File: src/rtl/wb_master.sv
// Wishbone classic single-transfer master: one client request per bus cycle,
// with an ACK timeout and a release state that absorbs a slave's lingering ACK.
module wb_master #(
    parameter int ADDR_WIDTH     = 32,
    parameter int DATA_WIDTH     = 32,
    parameter int TIMEOUT_CYCLES = 255
) (
    input  logic                    clk_i,
    input  logic                    rst_ni,
    input  logic                    req_i,
    input  logic                    we_i,
    input  logic [ADDR_WIDTH-1:0]   addr_i,
    input  logic [DATA_WIDTH-1:0]   wdata_i,
    input  logic [DATA_WIDTH/8-1:0] sel_i,
    output logic                    ready_o,
    output logic                    done_o,
    output logic                    err_o,
    output logic [DATA_WIDTH-1:0]   rdata_o,
    output logic                    CYC_O,
    output logic                    STB_O,
    output logic                    WE_O,
    output logic [ADDR_WIDTH-1:0]   ADR_O,
    output logic [DATA_WIDTH-1:0]   DAT_O,
    output logic [DATA_WIDTH/8-1:0] SEL_O,
    input  logic [DATA_WIDTH-1:0]   DAT_I,
    input  logic                    ACK_I
);

    localparam int CNT_W = $clog2(TIMEOUT_CYCLES + 1);
    localparam logic [CNT_W-1:0] CNT_LAST = CNT_W'(TIMEOUT_CYCLES - 1);

    typedef enum logic [1:0] {IDLE, ACTIVE, RELEASE} state_t;

    typedef struct packed {
        logic                    we;
        logic [ADDR_WIDTH-1:0]   adr;
        logic [DATA_WIDTH-1:0]   dat;
        logic [DATA_WIDTH/8-1:0] sel;
    } wb_req_t;

    state_t            state_q, state_d;
    wb_req_t           req_q;
    logic              cyc_q;
    logic [CNT_W-1:0]  cnt_q;
    logic              timeout;

    assign timeout = (cnt_q == CNT_LAST);
    assign ready_o = (state_q == IDLE);

    assign CYC_O = cyc_q;
    assign STB_O = cyc_q;
    assign WE_O  = req_q.we;
    assign ADR_O = req_q.adr;
    assign DAT_O = req_q.dat;
    assign SEL_O = req_q.sel;

    always_ff @(posedge clk_i or negedge rst_ni) begin
        if (!rst_ni) state_q <= IDLE;
        else         state_q <= state_d;
    end

    always_comb begin
        state_d = state_q;
        case (state_q)
            IDLE:    if (req_i) state_d = ACTIVE;
            ACTIVE:  if (ACK_I || timeout) state_d = RELEASE;
            RELEASE: if (!ACK_I) state_d = IDLE;
            default: state_d = IDLE;
        endcase
    end

    // ACK is checked before the timeout so a last-cycle ACK still counts as success
    always_ff @(posedge clk_i or negedge rst_ni) begin
        if (!rst_ni) begin
            req_q   <= '0;
            cyc_q   <= 1'b0;
            cnt_q   <= '0;
            done_o  <= 1'b0;
            err_o   <= 1'b0;
            rdata_o <= '0;
        end else begin
            done_o <= 1'b0;
            err_o  <= 1'b0;
            case (state_q)
                IDLE: if (req_i) begin
                    req_q <= '{we: we_i, adr: addr_i, dat: wdata_i, sel: sel_i};
                    cyc_q <= 1'b1;
                    cnt_q <= '0;
                end
                ACTIVE: begin
                    if (ACK_I) begin
                        cyc_q  <= 1'b0;
                        done_o <= 1'b1;
                        if (!req_q.we) rdata_o <= DAT_I;
                    end else if (timeout) begin
                        cyc_q  <= 1'b0;
                        done_o <= 1'b1;
                        err_o  <= 1'b1;
                    end else begin
                        cnt_q <= cnt_q + CNT_W'(1);
                    end
                end
                default: ;
            endcase
        end
    end

endmodule

File: config.mk
export PLATFORM = ihp-sg13g2
export DESIGN_NAME = wb_master
export DESIGN_NICKNAME = d
export VERILOG_FILES = /design/src/rtl/wb_master.sv
export SDC_FILE = /design/constraint.sdc
export NUM_CORES = 1
export LEC_CHECK = 0
export BUFFER_PORTS_ARGS = -buffer_cell sg13g2_buf_2
export CAP_MARGIN = 5
export CORE_MARGIN = 20
export CORE_UTILIZATION = 52
export CTS_CLUSTER_DIAMETER = 30
export DETAILED_ROUTE_END_ITERATION = 10
export PLACE_DENSITY = 0.95
export SYNTH_ARGS = -nofsm -noshare
export SYNTH_HDL_FRONTEND = slang
export SYNTH_SLANG_ARGS = --single-unit
File: constraint.sdc
create_clock -name clk_i -period 2.8 [get_ports clk_i]
set_input_delay 0.42 -clock clk_i [delete_from_list [all_inputs] [get_ports clk_i]]
set_output_delay 0.42 -clock clk_i [all_outputs]
set_load 0.005 [all_outputs]
After elaboration in Yosys (flattened, before gate mapping)
Cells that the tools add are included.
{"block": "totals", "ff_bits": 114, "input_bits": 105}
{"block": "op_classes", "muxes": 17, "addsub": 1, "n_bitwise": 1, "reduce_logical": 8, "eq_ne": 9}
{"cell": "$mux 8", "n": 3}
{"cell": "$pmux 8 s2", "n": 1}
{"cell": "$ne 2x2->1 const B", "n": 5}
{"cell": "$reduce_and 3->1", "n": 3}
{"cell": "$add 8x1->8 const B", "n": 1}
{"cell": "$eq 8x8->1 const B", "n": 1}
{"cell": "$mux 1", "n": 8}
{"cell": "$mux 2", "n": 3}
{"cell": "$pmux 2 s3", "n": 1}
{"cell": "$reduce_and 4->1", "n": 1}
{"cell": "$ne 3x3->1 const B", "n": 1}
{"cell": "$eq 2x1->1 const B", "n": 1}
{"cell": "$eq 2x2->1 const B", "n": 1}
{"cell": "$logic_not 2->1", "n": 1}
{"cell": "$pmux 1 s2", "n": 1}
{"cell": "$reduce_and 2->1", "n": 1}
{"cell": "$reduce_bool 2->1", "n": 1}
{"cell": "$logic_or 1x1->1", "n": 1}
{"cell": "$not 1->1", "n": 1}

Logic depth before layout (Yosys ltp)
{"block": "logic_depth", "word_depth": 4, "ltp_mapped": 6, "depth_no_buf": 4}

Worst setup path after synthesis
No wires, ideal clock.
{"block": "synth_timing", "path_type": "input to register", "start": "input ACK_I", "end": "register rdata_o[10]", "path_stages": 4, "arrival_ps": 1012, "path_slack_ps": 1666, "setup_ps": 122, "n_path_buf": 1, "cell_sequence": "inv_1 nor3_2 buf_8 mux2_1"}
{"block": "synth_between", "elab_chain_len": 1}
{"item": "start: declaration", "line": "26", "text": "input logic ACK_I"}
{"item": "$reduce_and 3->1 (no source line)"}
{"item": "end signal: assignment", "line": "80", "text": "rdata_o <= '0;"}
{"item": "end signal: assignment", "line": "94", "text": "if (!req_q.we) rdata_o <= DAT_I;"}
{"item": "end: declaration", "line": "18", "text": "output logic [DATA_WIDTH-1:0] rdata_o,"}
Every way passes these cells.
A chain may end at the register's enable or synchronous reset.

Final worst setup path
{"block": "layout_timing", "start": "register state_q[0]", "end": "register req_q (netlist bit ADR_O[0])"}
{"block": "layout_between", "elab_chain_len": 2}
{"item": "start: declaration", "line": "41", "text": "state_t state_q, state_d;"}
{"item": "start signal: assignment", "line": "59", "text": "else state_q <= state_d;"}
{"item": "$logic_not 2->1", "line": "84", "text": "case (state_q)"}
{"item": "$reduce_and 2->1 (no source line)"}
{"item": "end signal: assignment", "line": "86", "text": "req_q <= '{we: we_i, adr: addr_i, dat: wdata_i, sel: sel_i};"}
{"item": "end: declaration", "line": "42", "text": "wb_req_t req_q;"}
Every way passes these cells.

==> impl_results.md <==
* Switching power at 1.41 mW
* Tmin final at 1.49 ns
* Aggregate global routing overflow at 0
* Sequential Power Share at 54.9%
* Cell Chain, Critical Path: nor2_1, nand2_1, buf_1, buf_1, buf_1, mux2_1
* Cells on worst reg2reg path at 6
* Syn_nets at 390
* DRC at 0
* Syn avg cell area at 28.5 um2
* CTS max path bufs at 3
* Metal4 Wirelength at 461 um
* Internal at 5.09 mW
* Achievable frequency at 0.673 GHz
* IO Count at 211
* Chip Width at 165 um
* Metal2 wire length at 11100 um
* WP depth at 6
* Hold Path Stages at 2
* CTS Hold Buffers Added at 0
* Most frequent cells in the layout: buf_2, dfrbpq_1, mux2_1, buf_4, buf_1
* Final setup vio count at 0
* Clk sinks at 114
* Post_cts resized at 0
* Worst-Skew Late Latency at 0.42 ns
* Post-DP HPWL at 15200 um
* Setup TNS at 0 ns
* DRT Wirelength at 19400 um
* Gr usage total at 9.37%
* Nets at 671
* Setup Buffers After CTS at 0
* Clk pwr share at 21.0%
* Period utilization at 53.1%
* Max-slew violation count at 0
* Port Buf Inserts at 210
* Power per cell area at 590 mW/mm2
* Crit-path max FO at 8
* Net Sw Frac at 21.7%
* Mapped cell area at 0.00813 mm2
* Syn. warnings at 1
* Endpoints failing hold at 0
* Final Skew at 0.0128 ns
* Type of origin of the critical path: register
* Worst Hold Class: input pin to register
* DR iter-0 viols at 166
* Post-synth cell types at 26
* Well Taps at 0
* Avg Vias per Cell at 5.78
* RSZ-0062 raised after global routing: false
* Dpl cells at 515
* Most Frequent Cell on Critical Path: buf_1
* Die Area at 0.0272 mm2
* DR pass1 iterations at 5
* Via count at 3339
* Num CTS Buffers at 49
* Post-Synthesis Cells at 285
* Critical path's largest stage delay at 0.29 ns
* FF+latch count, synth at 114
* Die Y at 165 um
* Ratio of cells with drive above 1 in the final layout at 45.5%
* TritonCTS clock tree: done
* Seq/Total Area, Yosys at 68.7%
* Clock-pin slew on the worst setup and hold paths at 0.04 ns
* Maximum vdd drop at 5500 uV
* Wirelength per Cell at 33.6 um
* Slowest cell on the critical path: nand2_1
* Slew headroom at 86.6%
* Multi-input gate area at 0.00230 mm2
* Layout area overhead at 35.5%
* Leak Pwr at 355 nW
* # fillers at 587
* Status: finished, violations left
* Final GP Congestion at 0.560
* Fin cells at 578
* Part of the power in combinational logic at 24.1%
* First-pass GRT wire length at 27800 um
* Diodes inserted at 0
* Crit path buf inv count at 3
* Setup crit end kind: register
* Initial antenna violation count at 0
* Initial core utilization at 53.9%
* Violated checks: max-fanout violations
* CP Data Arrival Time at 1.79 ns
* Core Box Area at 0.0151 mm2
* Routed wl Metal3 at 7820 um
* Worst path top cell family by delay: buffers and inverters
* DRT antenna net count at 0
* Least-Margin Pin Slew at 0.337 ns
* Root Buffer: buf_4
* Crit Path Class: register to register
* Largest net degree at the start of global routing at 17
* H-tree Lvls at 5
* Pins over their fanout limit at 1
* Worst EP required at 3.10 ns
* Vias in the first global route at 3536
* Commonest non-fill, non-tap cell in the layout: buf_2
* Max-cap violations at 0
* FF/Latch Area at 0.00558 mm2
* Row count at 32
flip-flops by register name, summed over array words and instances, names as in the netlist, 2 cells and up:
signal,cells
ADR_O,32
DAT_O,32
SEL_O,4
cnt_q,8
rdata_o,32
state_q,2
synth_stat cells (all sizes together):
cell | count | area [um2]
and2 | 1 | 9.07
mux2 | 102 | 1850
nand2b | 2 | 23.6
o21ai | 5 | 45.4
nor3 | 2 | 25.4
and4 | 1 | 16.3
buf | 14 | 198
inv | 9 | 49.0
nand2 | 4 | 29.0
nand3 | 4 | 36.3
nand4 | 4 | 43.5
or2 | 2 | 18.1
nor2b | 2 | 18.1
nor4 | 1 | 10.9
dfrbpq | 114 | 5580
a21o | 1 | 12.7
a22oi | 5 | 54.2
xnor2 | 1 | 14.5
a21oi | 4 | 36.3
nor2 | 6 | 43.5
nand3b | 1 | 12.7
cell type report:
type	instances	share of cell area, %
clock buffers	49	7.77
clock inverters	14	0.691
inverters	9	0.445
multi-input cells	148	20.9
flip-flops and latches	114	50.7
repair buffers	244	19.5
worst register-to-register path, stage delays in order (launching register included):
cell and delay, ns:
dfrbpq_1 0.21, nor2_1 0.13, nand2_1 0.29, buf_1 0.21
buf_1 0.16, buf_1 0.19, mux2_1 0.19
metal layers:
layer | track usage (%) | share of wire, %
Metal5 | 0 | 0
Metal4 | 0.0844 | 2.4
Metal3 | 13.6 | 40
Metal2 | 25.1 | 57
power by group through the flow:
stage / clock network [mW] / logic, mW / registers [mW]
after global placement: 0 / 1.50 / 3.56
final: 1.37 / 1.57 / 3.57
after global routing: 1.46 / 1.68 / 3.63
after detailed placement: 0 / 1.57 / 3.59
after floorplan: 0 / 0.774 / 3.54
after CTS: 1.37 / 1.59 / 3.58
stage by stage:
stage	setup WS [ns]	hold slack (ns)	cell area (um2)	utilization [%]	power [mW]
final	1.31	0.195	11000	73.0	6.50
after global routing	1.21	0.167	11000	73.0	6.78
after CTS	1.29	0.183	11000	73.0	6.54
after detailed placement	1.18	0.309	10100	66.8	5.16
after global placement	1.27	0.308	10100	66.8	5.07
after floorplan	1.67	0.293	8130	-	4.31
cells by family after synthesis:
group | count (synthesis) | share of synthesized area, %
flops | 114 | 68.7
mux | 102 | 22.8
simple gates | 30 | 3.53
buf+inv | 23 | 3.03
compound gates | 15 | 1.83
xor+xnor | 1 | 0.178
path summary, 6_finish.rpt:
path | to | slack, ns | from
worst max-delay path | ADR_O[0]$_DFFE_PN0P_ | 1.31 | state_q[0]$_DFFE_PN0P_
worst min-delay path | rdata_o[13]$_DFFE_PN0P_ | 0.19 | DAT_I[13]
worst max register to register | ADR_O[0]$_DFFE_PN0P_ | 1.31 | state_q[0]$_DFFE_PN0P_
worst min register to register | ADR_O[6]$_DFFE_PN0P_ | 0.32 | ADR_O[6]$_DFFE_PN0P_
max in group asynchronous | rdata_o[2]$_DFFE_PN0P_ | 1.73 | rst_ni
min in group asynchronous | ADR_O[9]$_DFFE_PN0P_ | 0.26 | rst_ni
(Power assumes the default switching activity.)
